### config.mk
export PLATFORM = ihp-sg13g2
export DESIGN_NAME = peripheral_bus_arbiter
export DESIGN_NICKNAME = d
export VERILOG_FILES = /design/src/rtl/peripheral_bus_pkg.sv /design/src/rtl/peripheral_bus_watchdog.sv /design/src/rtl/peripheral_bus_arbiter.sv
export SDC_FILE = /design/constraint.sdc
export NUM_CORES = 1
export LEC_CHECK = 0
export BUFFER_PORTS_ARGS = -buffer_cell sg13g2_buf_2
export CORE_ASPECT_RATIO = 0.9
export CORE_UTILIZATION = 25
export DETAILED_ROUTE_END_ITERATION = 7
export PLACE_DENSITY = 0.72
export RECOVER_POWER = 100
export SYNTH_ARGS = -nofsm -noshare
export SYNTH_HDL_FRONTEND = slang
export SYNTH_HIERARCHICAL = 1
export SYNTH_SLANG_ARGS = --single-unit
export TNS_END_PERCENT = 100
### constraint.sdc
create_clock -name wb_clk_i -period 1.3 [get_ports wb_clk_i]
set_clock_uncertainty 0.05 [all_clocks]
set_input_delay 0.13 -clock wb_clk_i [delete_from_list [all_inputs] [get_ports wb_clk_i]]
set_output_delay 0.13 -clock wb_clk_i [all_outputs]
set_load 0.01 [all_outputs]
### src/rtl/peripheral_bus_pkg.sv
// peripheral_bus_pkg
//   Shared definitions for the peripheral bus arbiter and its watchdog:
//   arbiter state encoding, fixed data/byte-lane widths and default
//   parameter values for address width and watchdog timeout.
package peripheral_bus_pkg;

  localparam int PERIPHERAL_DATA_WIDTH  = 32;
  localparam int PERIPHERAL_SEL_WIDTH   = 4;
  localparam int DEFAULT_ADDR_WIDTH     = 24;
  localparam int DEFAULT_TIMEOUT_CYCLES = 255;

  typedef enum logic {
    ST_IDLE   = 1'b0,
    ST_ACTIVE = 1'b1
  } arb_state_t;

endpackage

### src/rtl/peripheral_bus_watchdog.sv
// peripheral_bus_watchdog
//   Busy-cycle counter used to abort hung peripheral transactions.
//   Only instantiated when PERIPHERAL_ARB_TIMEOUT_EN is defined.
// Ports:
//   i_clk       clock
//   i_rst       synchronous active-high reset
//   i_clear     hold the count at zero (arbiter not in a transaction)
//   i_count_en  count one busy cycle
//   o_expired   count has reached TIMEOUT_CYCLES
module peripheral_bus_watchdog
  import peripheral_bus_pkg::*;
#(
  parameter int TIMEOUT_CYCLES = DEFAULT_TIMEOUT_CYCLES
) (
  input  logic i_clk,
  input  logic i_rst,
  input  logic i_clear,
  input  logic i_count_en,
  output logic o_expired
);

  localparam int              CW    = $clog2(TIMEOUT_CYCLES + 1);
  localparam logic [CW-1:0]   LIMIT = CW'(TIMEOUT_CYCLES);

  logic [CW-1:0] r_count;

  // Saturates at LIMIT so the counter can never wrap while busy persists.
  always_ff @(posedge i_clk) begin
    if (i_rst || i_clear) begin
      r_count <= '0;
    end else if (i_count_en && (r_count != LIMIT)) begin
      r_count <= r_count + 1'b1;
    end
  end

  assign o_expired = (r_count == LIMIT);

endmodule

### src/rtl/peripheral_bus_arbiter.sv
// peripheral_bus_arbiter
//   Round-robin arbiter and transaction sequencer for the shared 24-bit
//   peripheral bus. Requester 0 is the Wishbone bridge, requester 1 a second
//   master (e.g. DMA). The grant is held until the peripheral drops busy,
//   the owner withdraws its request, or (optionally) the watchdog expires.
// Configuration:
//   PERIPHERAL_ARB_TIMEOUT_EN  when defined, a watchdog aborts a transaction
//                              after TIMEOUT_CYCLES busy cycles and pulses
//                              m*_error with m*_done. Otherwise ACTIVE waits
//                              indefinitely and m*_error are tied to 0.
// Ports:
//   wb_clk_i, wb_rst_i            clock, synchronous active-high reset
//   m{0,1}_req/we/address/
//     byteSelect/dataWrite        requester transaction inputs
//   m{0,1}_grant/done/error/
//     dataRead                    requester responses
//   peripheralBus_*               shared peripheral bus
module peripheral_bus_arbiter
  import peripheral_bus_pkg::*;
#(
  parameter int ADDR_WIDTH     = DEFAULT_ADDR_WIDTH,
  parameter int TIMEOUT_CYCLES = DEFAULT_TIMEOUT_CYCLES
) (
  input  logic                             wb_clk_i,
  input  logic                             wb_rst_i,
  input  logic                             m0_req,
  input  logic                             m0_we,
  input  logic [ADDR_WIDTH-1:0]            m0_address,
  input  logic [PERIPHERAL_SEL_WIDTH-1:0]  m0_byteSelect,
  input  logic [PERIPHERAL_DATA_WIDTH-1:0] m0_dataWrite,
  output logic                             m0_grant,
  output logic                             m0_done,
  output logic                             m0_error,
  output logic [PERIPHERAL_DATA_WIDTH-1:0] m0_dataRead,
  input  logic                             m1_req,
  input  logic                             m1_we,
  input  logic [ADDR_WIDTH-1:0]            m1_address,
  input  logic [PERIPHERAL_SEL_WIDTH-1:0]  m1_byteSelect,
  input  logic [PERIPHERAL_DATA_WIDTH-1:0] m1_dataWrite,
  output logic                             m1_grant,
  output logic                             m1_done,
  output logic                             m1_error,
  output logic [PERIPHERAL_DATA_WIDTH-1:0] m1_dataRead,
  output logic                             peripheralBus_we,
  output logic                             peripheralBus_oe,
  input  logic                             peripheralBus_busy,
  output logic [ADDR_WIDTH-1:0]            peripheralBus_address,
  output logic [PERIPHERAL_SEL_WIDTH-1:0]  peripheralBus_byteSelect,
  output logic [PERIPHERAL_DATA_WIDTH-1:0] peripheralBus_dataWrite,
  input  logic [PERIPHERAL_DATA_WIDTH-1:0] peripheralBus_dataRead
);

  arb_state_t r_state;
  logic       r_owner;
  logic       r_lastOwner;

  logic                             w_active;
  logic                             w_ownReq;
  logic                             w_ownWe;
  logic [ADDR_WIDTH-1:0]            w_ownAddr;
  logic [PERIPHERAL_SEL_WIDTH-1:0]  w_ownSel;
  logic [PERIPHERAL_DATA_WIDTH-1:0] w_ownData;
  logic                             w_timeout;
  logic                             w_complete;
  logic                             w_xferOn;
  logic                             w_done;
  logic                             w_end;
  logic [PERIPHERAL_DATA_WIDTH-1:0] w_readData;

  assign w_active  = (r_state == ST_ACTIVE);
  assign w_ownReq  = r_owner ? m1_req        : m0_req;
  assign w_ownWe   = r_owner ? m1_we         : m0_we;
  assign w_ownAddr = r_owner ? m1_address    : m0_address;
  assign w_ownSel  = r_owner ? m1_byteSelect : m0_byteSelect;
  assign w_ownData = r_owner ? m1_dataWrite  : m0_dataWrite;

`ifdef PERIPHERAL_ARB_TIMEOUT_EN
  logic w_expired;

  // Counter is held clear in IDLE, so it starts from zero on every entry
  // to ACTIVE (IDLE always separates transactions).
  peripheral_bus_watchdog #(
    .TIMEOUT_CYCLES(TIMEOUT_CYCLES)
  ) u_watchdog (
    .i_clk      (wb_clk_i),
    .i_rst      (wb_rst_i),
    .i_clear    (!w_active),
    .i_count_en (w_active && peripheralBus_busy),
    .o_expired  (w_expired)
  );

  assign w_timeout = w_active && w_ownReq && peripheralBus_busy && w_expired;
`else
  logic w_unused_timeout;
  assign w_unused_timeout = (TIMEOUT_CYCLES == 0);
  assign w_timeout        = 1'b0;
`endif

  // Normal completion: owner still requesting and the peripheral is ready.
  assign w_complete = w_active && w_ownReq && !peripheralBus_busy;
  // Strobes only while the owner holds its request and no abort is in force.
  assign w_xferOn   = w_active && w_ownReq && !w_timeout;
  assign w_done     = w_complete || w_timeout;
  // Any of: completion, request withdrawn, watchdog abort.
  assign w_end      = w_active && (!w_ownReq || !peripheralBus_busy || w_timeout);
  assign w_readData = (w_complete && !w_ownWe) ? peripheralBus_dataRead : '0;

  always_ff @(posedge wb_clk_i) begin
    if (wb_rst_i) begin
      r_state     <= ST_IDLE;
      r_owner     <= 1'b0;
      r_lastOwner <= 1'b1;
    end else begin
      case (r_state)
        ST_IDLE: begin
          if (m0_req || m1_req) begin
            r_state <= ST_ACTIVE;
            if (m0_req && m1_req) begin
              r_owner <= ~r_lastOwner;
            end else begin
              r_owner <= m1_req;
            end
          end
        end
        ST_ACTIVE: begin
          if (w_end) begin
            r_state     <= ST_IDLE;
            r_lastOwner <= r_owner;
          end
        end
        default: r_state <= ST_IDLE;
      endcase
    end
  end

  always_comb begin
    m0_grant                 = w_active && !r_owner;
    m1_grant                 = w_active &&  r_owner;
    m0_done                  = w_done && !r_owner;
    m1_done                  = w_done &&  r_owner;
    m0_error                 = w_timeout && !r_owner;
    m1_error                 = w_timeout &&  r_owner;
    m0_dataRead              = r_owner ? '0 : w_readData;
    m1_dataRead              = r_owner ? w_readData : '0;
    peripheralBus_we         = w_xferOn &&  w_ownWe;
    peripheralBus_oe         = w_xferOn && !w_ownWe;
    peripheralBus_address    = w_active ? w_ownAddr : '0;
    peripheralBus_byteSelect = w_active ? w_ownSel  : '0;
    peripheralBus_dataWrite  = w_active ? w_ownData : '0;
  end

endmodule

==> impl.org, run 1 <==
** Yosys
- Number of register bits inferred by synthesis :: 3
- Avg Cell Area, Syn :: 9.35 um^2
- Of the synthesized area, sequential elements account for 5.10%.
- Post-Syn Area :: 0.00288 mm^2
- Synthesis instantiated 21 different standard cells from the library.
- Of the post-synthesis cell area, the dominant cell type holds 20.2%.
- The synthesized design spends more area on one cell type than any other, namely sg13g2_and2_1.
- In the synthesized netlist, the number of instances is 308.
- The Yosys step of the flow raised 3 warnings.
- Largest cells by area after synthesis :: sg13g2_and2_1, sg13g2_a21oi_1, sg13g2_nand2b_1

** Floorplanning
- The initial utilization of the core area, before any placement, comes to 26.0%.
- Tap cell count :: 0
- Chip height :: 137 um
- The die covers 0.0203 mm^2.
- The total area inside the core boundary comes to 0.0111 mm^2.
- Die span in x :: 148 um
- Number of core rows :: 26
- Boundary Pins :: 291

** Layout
- After routing the design area is 0.00571 mm^2.
- At the end of the flow the core is filled with cells to 51.5%.
- Highest-count cells in the layout ignoring fill and taps :: sg13g2_buf_2, sg13g2_and2_1, sg13g2_nand2_1, sg13g2_a21oi_1, sg13g2_nand2b_1
- The repair_antennas step left the layout with diodes totalling 0.
- The area growth from synthesis to layout is 98.2%.
- The final layout contains 792 nets.
- Cells with a size suffix above 1 make up 49.5% of the layout.
- Leaving out fill and tap cells, the most frequent cell in the layout is sg13g2_buf_2.

** CTS
- After clock tree synthesis, the clock-pin slew on the worst setup and hold paths is 0.03 ns.
- At the later pin of the worst-skew pair, clock insertion delay measures 0.15 ns.
- CTS Root Buffer Type :: sg13g2_buf_4
- The clock drives 3 sinks.
- Post-CTS Hold Fix Bufs :: 0
- TritonCTS built the clock tree.
- CTS buffer count :: 3
- Level count of the clock H-tree :: 1
- Number of buffers on the longest clock path :: 2

** Timing
- In the finished design, the share of the clock period the worst path needs comes to 95.9%.
- Setup slack closes at 0.0539 ns.
- Max-slew violations :: 0
- Number of max-fanout violations in the final report :: 0
- Headroom to the max-slew limit came out at 93.7%.
- Count of endpoints failing setup in the final report :: 0
- Max Fclk :: 802 MHz
- Setup repair after global routing missed its margin :: true
- The number of endpoints with negative hold slack in the final report is 0.
- Final period demand of the worst path :: 1.25 ns
- Slew at the pin closest to its max-slew limit :: 0.158 ns

** Critical path
- Counting buffers and inverters, the worst setup path is 6 cells deep.
- The critical path ends at m0_dataRead[7].
- Counting stages on the worst path, the most repeated cell is sg13g2_buf_4.
- Type of destination of the critical path :: primary output
- The slowest stage of the critical path is the sg13g2_dfrbpq_2 cell.
- For the worst setup path, the data required time is 1.12 ns.
- Walking the worst path, the cells encountered are nand2b_2, nor4_2, buf_4, buf_4, and2_1, buf_2.
- Cell family contributing the most delay on the critical path :: simple AND/OR/NAND/NOR gates
- The number of buffers and inverters on the critical path is 3.
- The setup check on the worst reg-to-reg path leaves a slack of 0.34 ns.
- Critical Path Start Type :: register
- Reg-to-Reg End :: r_state
- Data arrival time of the worst path :: 1.07 ns
- Setup crit start :: r_owner
- In this run the worst path has a maximum fanout of 8.
- In this design, the stage delay of the slowest critical-path cell is 0.19 ns.
- Number of cells on the worst reg-to-reg path :: 5
- Reg-to-reg startpoint :: r_owner
- By startpoint and endpoint, the worst setup path is classified as register to primary output.

** Pwr
- The worst-case IR drop observed on VDD is 3.03 mV.
- Power density relative to cell area :: 151 mW/mm^2
- PnR Total Power :: 862 uW
- Leak :: 0.368 uW

** Placed design
- The placed instances occupy a cell area of 0.00560 mm^2.
- Detailed placement finished with a half-perimeter wire length of 14,100 um.
- At the end of routability-driven placement, the weighted congestion stood at 0.615.
- Setup WS pre-CTS :: 0.106 ns
- PortBufs :: 288

** Hold path
- In this run the worst hold path is classified as input pin to register.
- Number of instances on the worst hold path :: 2

** Global route
- The initial antenna violation count is 0.
- Largest net degree at the start of global routing :: 9
- Global-route wire length before repair :: 21,700 um
- Vias in the first global route :: 2,971
- Overflow left after global routing :: 0
- Global routing used 9.45% of the available tracks across all layers.

** Route
- Via count normalized by instance count :: 4.73
- Vias :: 2,987
- Number of detailed-routing iterations run before antenna repair :: 4
- Routed wire length :: 15,600 um
- Routed length on Metal3 :: 7440 um
- 1st-iter DRT viols :: 155
- Detailed routing placed a total of 148 um of wire on Metal4.
- Metal2 layer wirelength in the final routing :: 7970 um
- Dividing the detail-routed wire length by the instance count gives 24.6 um.
- The count of nets left with antenna violations once routing finished came out at 0.
- DRC :: 0

** Status
- Result of the run :: completed

** Run
- The tool flagged a number of max-cap violations equal to 0.
## power by group
group          internal (uW)  switching [uW]
clock                   86.0            33.9
sequential               132            4.80
combinational            320             284
## metrics by stage
| step | TNS [ns] | hold slack [ns] | cells |
|---|---|---|---|
| floorplan | 0 | 0.133 | 311 |
| global placement | 0 | 0.214 | 625 |
| detailed placement | 0 | 0.220 | 625 |
| CTS | 0 | 0.0575 | 629 |
| global route | -0.0343 | 0.0638 | 632 |
| finish | 0 | 0.0618 | 632 |
## worst register-to-register path, delay by kind of cell (launching register included)
| family | cells | stage delay (ns) |
|---|---|---|
| flip-flops | 1 | 0.19 |
| multiplexers | 1 | 0.19 |
| AND/OR/NAND/NOR | 1 | 0.06 |
| buffers and inverters | 2 | 0.28 |
| AO/OA/AOI/OAI | 1 | 0.07 |
## registers in the layout, summed over array words and instances (netlist names)
name,count
r_lastOwner,1
r_state,1
r_owner,1
## per-layer routing
layer	global-route usage (%)	share of wire, %	vias up
Metal1	-	-	1621
Metal2	23.0	51	1333
Metal3	15.5	48	33
Metal4	0	0.95	0
Metal5	0	0	-
## layout make-up
type | count | area [um^2]
Inverter | 6 | 32.7
Clock buffer | 3 | 43.5
Tie cell | 5 | 36.3
Multi-Input combinational cell | 268 | 2370
Clock inverter | 1 | 5.44
Sequential cell | 3 | 151
Timing Repair Buffer | 346 | 3070
Fill cell | 731 | 5380
## cells in the mapped netlist
cell type	number
sg13g2_and2_1	64
sg13g2_a21oi_1	63
sg13g2_nand2_1	63
sg13g2_nand2b_1	61
sg13g2_buf_1	22
sg13g2_buf_8	7
sg13g2_inv_1	6
sg13g2_dfrbpq_1	3
sg13g2_o21ai_1	3
sg13g2_nand3_1	2
sg13g2_nor2_1	2
sg13g2_nor3_1	2
sg13g2_nor4_2	2
sg13g2_a221oi_1	1
sg13g2_a22oi_1	1
sg13g2_mux2_1	1
sg13g2_nand2_2	1
sg13g2_nand3b_1	1
sg13g2_nor2b_1	1
sg13g2_tiehi	1
sg13g2_tielo	1
## logic make-up (layout without fill, tap and decap cells)
| logic type | count (synthesis) | in the layout | share of synthesized area, % |
|---|---|---|---|
| and+or+nand+nor | 199 | 199 | 59.7 |
| AOI/OAI and AO/OA | 68 | 68 | 21.7 |
| buffers and inverters | 35 | 356 | 12.4 |
| DFF | 3 | 3 | 5.10 |
| other | 2 | 5 | 0.504 |
| muxes | 1 | 1 | 0.630 |
## how the worst min path moves through the flow
stage | start | endpoint | slack (ns)
floorplan | wb_rst_i | r_owner | 0.13
global placement | wb_rst_i | r_owner | 0.21
detailed placement | wb_rst_i | r_owner | 0.22
CTS | wb_rst_i | r_owner | 0.06
global route | wb_rst_i | r_owner | 0.06
finish | wb_rst_i | r_owner | 0.06
## what timing repair did
| item | in CTS | in global routing |
|---|---|---|
| pin swaps | 0 | 1 |
| setup buffers | 0 | 3 |
| gates resized for setup | 3 | 14 |
| endpoints found under the hold margin | 0 | 0 |
| setup endpoints to repair | 40 | 86 |
(Power assumes the default switching activity.)
==> run 2: changes to the inputs <==
SETUP_SLACK_MARGIN = 0.3   (was default)
SKIP_CTS_REPAIR_TIMING = 1   (was default)
==> run 2 against run 1 <==
Sequential power about the same. Sequential share of layout area about the same. Worst hold slack worse by 0.0059 ns. Worst setup slack better by 0.020 ns. Clock power down 3%. Wire length up 2.4%. Non-clock buffer count down 10. Utilization down 0.70 points. Cell area down 1.4%. Die area unchanged. Combinational power about the same. Largest cell class unchanged. Largest power group unchanged.
==> impl.org, run 2 (synthesis gave the netlist of run 1 again) <==
** Layout
- Most common cell after layout, fill and taps aside :: sg13g2_buf_2 (unchanged)
- Number of cells in the finished layout apart from fillers :: 622 (was 632)
- The fraction of final layout cells with drive strength greater than 1 came to 38.9% (was 49.5%).
- Final core utilization :: 50.8% (was 51.5%)
- Diode count :: 0 (unchanged)
- Largest registers ranked by flip-flop count :: r_lastOwner: 1 flops, r_owner: 1 flops, r_state: 1 flops (unchanged)
- The post-synthesis to final-layout area growth is 95.5% (was 98.2%).
- Highest-count cells in the layout ignoring fill and taps :: sg13g2_buf_2, sg13g2_buf_1, sg13g2_and2_1, sg13g2_nand2_1, sg13g2_a21oi_1 (was sg13g2_buf_2, sg13g2_and2_1, sg13g2_nand2_1, sg13g2_a21oi_1, sg13g2_nand2b_1)
- The number of nets in the layout is 782 (was 792).

** Placed design
- The number of cells in the design after placement was 616 (was 625).
- RD Place Congestion :: 0.630 (was 0.615)
- PortBufs :: 288 (unchanged)
- The post-placement setup slack was 0.136 ns (was 0.106 ns).
- Half-perimeter wire length after placement :: 14,500 um (was 14,100 um)

** Timing
- Final period demand of the worst path :: 1.23 ns (was 1.25 ns)
- The number of endpoints with negative hold slack in the final report came to 0 (unchanged).
- The maximum clock rate came to 816 MHz (was 802 MHz).
- Post-route worst hold slack :: 0.0559 ns (was 0.0618 ns)
- The transition time at the pin with the least slew margin is 0.149 ns (was 0.158 ns).
- The final critical-path setup slack came to 0.0739 ns (was 0.0539 ns).
- The number of pins with negative max-slew slack in the final report came to 0 (unchanged).
- The share of the cycle needed by the critical path after routing came to 94.3% (was 95.9%).
- Number of max-fanout violations in the final report :: 0 (unchanged)
- The count of final setup violators came to 0 (unchanged).
- Setup repair after global routing missed its margin: true (unchanged).
- Tightest slew margin relative to the limit :: 94.0% (was 93.7%)

** Floorplanning
- The tap cell count is 0 (unchanged).
- The horizontal die dimension came to 148 um (unchanged).
- The starting density of the core came to 26.0% (unchanged).
- Number of core rows :: 26 (unchanged)
- The die area came to 0.0203 mm^2 (unchanged).
- The boundary pin count came to 291 (unchanged).
- Area of the core :: 0.0111 mm^2 (unchanged)
- Chip height :: 137 um (unchanged)

** Critical path
- Type of destination of the critical path :: primary output (unchanged)
- Number of cells on the worst reg-to-reg path :: 5 (unchanged)
- Data required time of the worst path :: 1.12 ns (about the same)
- The start-to-end type of the worst setup path was register to primary output (unchanged).
- Critical Path Start Type :: register (unchanged)
- The terminus of the critical flop-to-flop path is r_lastOwner (was r_state).
- Data arrival time of the worst path :: 1.05 ns (was 1.07 ns)
- The setup slack of the most critical reg-to-reg path is 0.35 ns (was 0.34 ns).
- Maximum fanout encountered on the critical timing path :: 7 (was 8)
- The startpoint of the worst register-to-register path is r_owner (unchanged).

** Global route
- The initial antenna violation count is 0 (unchanged).
- The overflow left after global routing is 0 (unchanged).
- Vias in the first global route :: 2,892 (was 2,971)
- Global-route wire length before repair :: 21,800 um (was 21,700 um)
- Largest net degree at the start of global routing :: 9 (unchanged)
- Overall routing resource usage :: 9.57% (was 9.45%)

** Status
- Result of the run :: completed (unchanged)

** Route
- The Metal4 routed wirelength came to 278 um (was 148 um).
- The overall via count from detail_route is 2,955 (was 2,987).
- The sum of routed wire length over all layers is 15,900 um (was 15,600 um).
- The post-detailed-route count of antenna-violating nets is 0 (unchanged).
- The average detailed-routed wire length per instance was 25.6 um (was 24.6 um).
- Metal2 layer wirelength in the final routing :: 8580 um (was 7970 um)
- Via count normalized by instance count :: 4.75 (was 4.73)
- The routed length on Metal3 came to 7060 um (was 7440 um).
- 1st-iter DRT viols :: 168 (was 155)
- DRC :: 0 (unchanged)
- Number of detailed-routing iterations run before antenna repair :: 4 (unchanged)

** CTS
- The number of buffers added by the clock tree synthesis step came to 3 (unchanged).
- Clock Pin Slew Worst Setup and Hold Paths :: 0.03 ns (about the same)
- Insertion delay of the later-clocked pin in the worst-skew pair :: 0.15 ns (about the same)
- The maximum buffer depth of the clock tree came to 2 (unchanged).
- Level count of the clock H-tree :: 1 (unchanged)
- The clock sink count came to 3 (unchanged).
- The CTS tree is done (unchanged).
- The root buffer cell was sg13g2_buf_4 (unchanged).

** Pwr
- Peak VDD IR :: 3.79 mV (was 3.03 mV)
- Power density relative to cell area :: 152 mW/mm^2 (was 151 mW/mm^2)
- Leak :: 0.365 uW (was 0.368 uW)

** Hold path
- The worst-case hold path end point is r_state (was r_owner).
- The worst min-delay path startpoint is wb_rst_i (unchanged).
- The path class of the lowest-slack min-delay path is input pin to register (unchanged).
- Number of instances on the worst hold path :: 2 (unchanged)

** Run
- Number of max-cap violations :: 0 (unchanged)
==> run 2: area by class of cell <==
type,count,area (um^2)
flip-flops and latches,3,151
clock buffers,3,43.5
fillers,784,5460
tie cells,5,36.3
multi-input cells,268,2370
inverters,6,32.7
repair buffers,336,3000
clock inverters,1,5.44
==> run 2: layer usage <==
layer | track usage [%] | share of wire (%) | vias up
Metal1 | - | - | 1599
Metal5 | 0 | 0 | -
Metal2 | 24.5 | 54 | 1309
Metal3 | 14.7 | 44 | 47
Metal4 | 0 | 1.7 | 0
==> run 2: worst max-delay path by stage <==
stage	start	to	slack (ns)
floorplan	r_owner	m1_dataRead[10]	0.28
global placement	r_owner	peripheralBus_dataWrite[13]	0.16
detailed placement	r_owner	peripheralBus_dataWrite[13]	0.14
CTS	r_owner	peripheralBus_dataWrite[13]	-0.03
global route	r_owner	m0_dataRead[1]	0.02
finish	r_owner	m0_dataRead[28]	0.07
==> run 2: worst max-delay path: stages, from the launching register on <==
cell             delay (ns)
sg13g2_dfrbpq_2        0.20
sg13g2_nand2b_1        0.13
sg13g2_nor4_2          0.13
sg13g2_buf_8           0.12
sg13g2_buf_2           0.11
sg13g2_and2_1          0.10
sg13g2_buf_1           0.10
==> run 2: metrics by stage <==
stage	cell area, um^2	TNS (ns)	total power (uW)
after floorplan	2900	0	390
after global placement	5560	0	710
after detailed placement	5560	0	726
after CTS	5600	-0.164	846
after global routing	5630	0	919
final	5630	0	858
==> run 2: power by group <==
part / total [uW] / switching, uW / internal, uW
logic: 604 / 287 / 317
registers: 137 / 4.62 / 132
clock network: 116 / 30.3 / 85.9
total: 858 / 322 / 535
==> run 3: changes to the inputs <==
clock period = 1.39 ns   (was 1.3 ns; I/O delays follow)
==> run 3 against run 2 <==
Worst hold slack better by 0.012 ns. Cell area up 2.6%. Total power decreased by 4.5%. Worst setup slack improved by 0.049 ns. First-iteration DRC count fell by 4.2%. Wire length fell by 1.4%. Combinational power decreased by 3.6%. Largest cell class unchanged.
==> impl.org, run 3 (synthesis gave the netlist of run 1 again) <==
** Pwr
- The switching share of power was 37.4% (was 37.6%).
- Sequential power share :: 15.5% (was 16.0%)
- Peak VDD IR :: 2.08 mV (was 3.79 mV)
- Logic pwr share :: 71.0% (was 70.4%)
- Portion of total power attributed to the clock network :: 13.5% (was 13.6%)
- Power dissipated by switching net loads :: 306 uW (was 322 uW)
- The total leakage power is 0.359 uW (was 0.365 uW).
- Power density relative to cell area :: 142 mW/mm^2 (was 152 mW/mm^2)
- The power after layout is 819 uW (was 858 uW).
- The cell-internal power was 513 uW (was 535 uW).

** Critical path
- CP Class :: register to primary output (unchanged)
- Data arrival time of the worst path :: 1.08 ns (was 1.05 ns)
- The cell with the largest stage delay on the worst path was sg13g2_dfrbpq_1 (was sg13g2_dfrbpq_2).
- The type of element capturing the critical path was a primary output (unchanged).
- The kind of start point of the critical path is a register (unchanged).
- The data required time of the worst path was 1.20 ns (was 1.12 ns).
- Cells traversed along the worst timing path: buf_1, inv_1, buf_8, buf_2, a21oi_1, buf_1 (was nand2b_1, nor4_2, buf_8, buf_2, and2_1, buf_1).
- The longest individual stage delay on the worst path came to 0.21 ns (was 0.20 ns).
- The highest net fanout along the worst path was 8 (was 7).
- The cell that appears most often on the critical path is sg13g2_buf_1.

** Floorplanning
- Number of core rows :: 26 (unchanged)
- Die span in x :: 148 um (unchanged)
- The area of the core region is 0.0111 mm^2 (unchanged).
- The die area is 0.0203 mm^2 (unchanged).
- Effective utilization at floorplan :: 26.0% (unchanged)
- Tap cell count :: 0 (unchanged)
- The y dimension of the die was 137 um (unchanged).
- The boundary pin count was 291 (unchanged).

** Route
- DRC :: 0 (unchanged)
- The post-detailed-route count of antenna-violating nets was 0 (unchanged).
- The overall via count from detail_route was 2,975 (was 2,955).
- The average detailed-routed wire length per instance came to 25.2 um (was 25.6 um).
- Metal2 layer wirelength in the final routing :: 8150 um (was 8580 um)
- Number of detailed-routing iterations run before antenna repair :: 4 (unchanged)
- Via count normalized by instance count :: 4.77 (was 4.75)
- The highest metal layer with signal wires is Metal4 (unchanged).
- Metal4 routed wirelength :: 291 um (was 278 um)
- The sum of routed wire length over all layers was 15,700 um (was 15,900 um).
- 1st-iter DRT viols :: 161 (was 168)
- Routed length on Metal3 :: 7250 um (was 7060 um)

** Global route
- The global-route total usage across every layer came to 9.30% (was 9.57%).
- Vias in the first global route :: 2,825 (was 2,892)
- The overflow left after global routing was 0 (unchanged).
- The pin count of the biggest net entering global routing is 9 (unchanged).
- Number of antenna violations at the first check in global routing :: 0 (unchanged)
- Global-route wire length before repair :: 21,400 um (was 21,800 um)

** Layout
- The number of fill cells in the layout came to 775 (was 784).
- The final core utilization was 52.1% (was 50.8%).
- Diode count :: 0 (unchanged)
- Post-route cell area :: 0.00578 mm^2 (was 0.00563 mm^2)
- Most common cell after layout, fill and taps aside :: sg13g2_buf_2 (unchanged)
- The post-synthesis to final-layout area growth was 101% (was 95.5%).
- Register Area :: 149 um^2 (was 151 um^2)
- Share of cells above drive strength 1 :: 37.2% (was 38.9%)
- Number of nets in the layout :: 784 (was 782)
- The footprint of the multi-input gates came to 0.00240 mm^2 (was 0.00237 mm^2).
- Highest-count cells in the layout ignoring fill and taps :: sg13g2_buf_2, sg13g2_buf_1, sg13g2_and2_1, sg13g2_nand2_1, sg13g2_nand2b_1 (was sg13g2_buf_2, sg13g2_buf_1, sg13g2_and2_1, sg13g2_nand2_1, sg13g2_a21oi_1)
- Largest registers ranked by flip-flop count: r_lastOwner: 1 flops, r_owner: 1 flops, r_state: 1 flops (unchanged).

** Timing
- Final period demand of the worst path :: 1.27 ns
- Final count of hold timing violations :: 0 (unchanged)
- Slew at the pin closest to its max-slew limit :: 0.218 ns (was 0.149 ns)
- The number of max-fanout violations in the final report is 0 (unchanged).
- Static timing analysis puts the maximum clock frequency at 789 MHz.
- The final critical path takes up 91.2% of the cycle.
- Setup repair after global routing missed its margin: true (unchanged).
- Max-slew violations :: 0 (unchanged)
- The count of final setup violators came to 0 (unchanged).
- The headroom to the max-slew limit is 91.3% (was 94.0%).

** CTS
- Clock sink count :: 3 (unchanged)
- The root buffer cell was sg13g2_buf_4 (unchanged).
- The maximum level of the CTS H-tree was 1 (unchanged).
- The CTS tree was done (unchanged).
- Insertion delay of the later-clocked pin in the worst-skew pair :: 0.15 ns (about the same)
- Clock Pin Slew Worst Setup and Hold Paths :: 0.03 ns (about the same)
- Number of buffers on the longest clock path :: 2 (unchanged)
- The number of buffers added by the clock tree synthesis step is 3 (unchanged).

** Hold path
- Class of the worst hold path :: input pin to register (unchanged)

** Status
- Result of the run: completed (unchanged).

** Placed design
- The area after detailed placement was 0.00553 mm^2 (was 0.00556 mm^2).
- The final RePlAce weighted congestion came to 0.625 (was 0.630).
- Half-perimeter wire length after placement :: 13,800 um (was 14,500 um)
- The count of input and output buffers came to 288 (unchanged).

** Run
- Number of max-cap violations :: 0 (unchanged)
## run 3: cell types whose count changed in the layout (fill, tap and decap cells not counted), moves of 4 or more
cell | previous run | this run
sg13g2_a21oi_1 | 62 | 57
sg13g2_a21oi_2 | 1 | 6
sg13g2_buf_1 | 103 | 120
sg13g2_buf_2 | 220 | 195
sg13g2_buf_4 | 9 | 13
sg13g2_buf_8 | 7 | 12
## run 3: routing by layer
| metal | up-vias | track usage [%] |
|---|---|---|
| Metal2 | 1298 | 23.1 |
| Metal4 | 0 | 0 |
| Metal5 | - | 0 |
| Metal3 | 74 | 14.9 |
| Metal1 | 1603 | - |
## run 3: final cells by class
class | count | share of cell area (%)
clock buffer | 3 | 0.754
sequential | 3 | 2.57
clock inverter | 1 | 0.0942
multi-input combinational | 268 | 41.5
tie | 5 | 0.628
timing repair buffer | 338 | 53.9
inverter | 6 | 0.565
## run 3: power by group through the flow
stage	Clock [uW]	Sequential, uW	Combinational (uW)
2_1_floorplan	0	126	238
3_3_place_gp	0	127	539
3_5_place_dp	0	128	550
4_1_cts	111	127	552
5_1_grt	118	128	632
6_report	110	127	582
## run 3: per-stage QoR
stage                     std cells  setup WS (ns)  TNS (ns)  hold WS [ns]
after floorplan                 311          0.361         0         0.142
after global placement          614          0.213         0         0.227
after detailed placement        614          0.138         0         0.229
after CTS                       618        -0.0291    -0.161        0.0692
after global routing            624         0.0512         0        0.0732
final                           624          0.123         0        0.0678
## run 3: critical path, delay by kind of cell, from the launching register on
kind	cells	cell delay (ns)
compound gates	1	0.08
buf+inv	5	0.63
flops	1	0.21
## run 3: path summary, 6_finish.rpt
path	startpoint	endpoint	slack (ns)	depth (start not counted)
max reg2reg	r_state	r_lastOwner	0.30	6
max	r_state	peripheralBus_dataWrite[28]	0.12	6
min	wb_rst_i	r_owner	0.07	2
min reg2reg	r_lastOwner	r_lastOwner	0.27	2
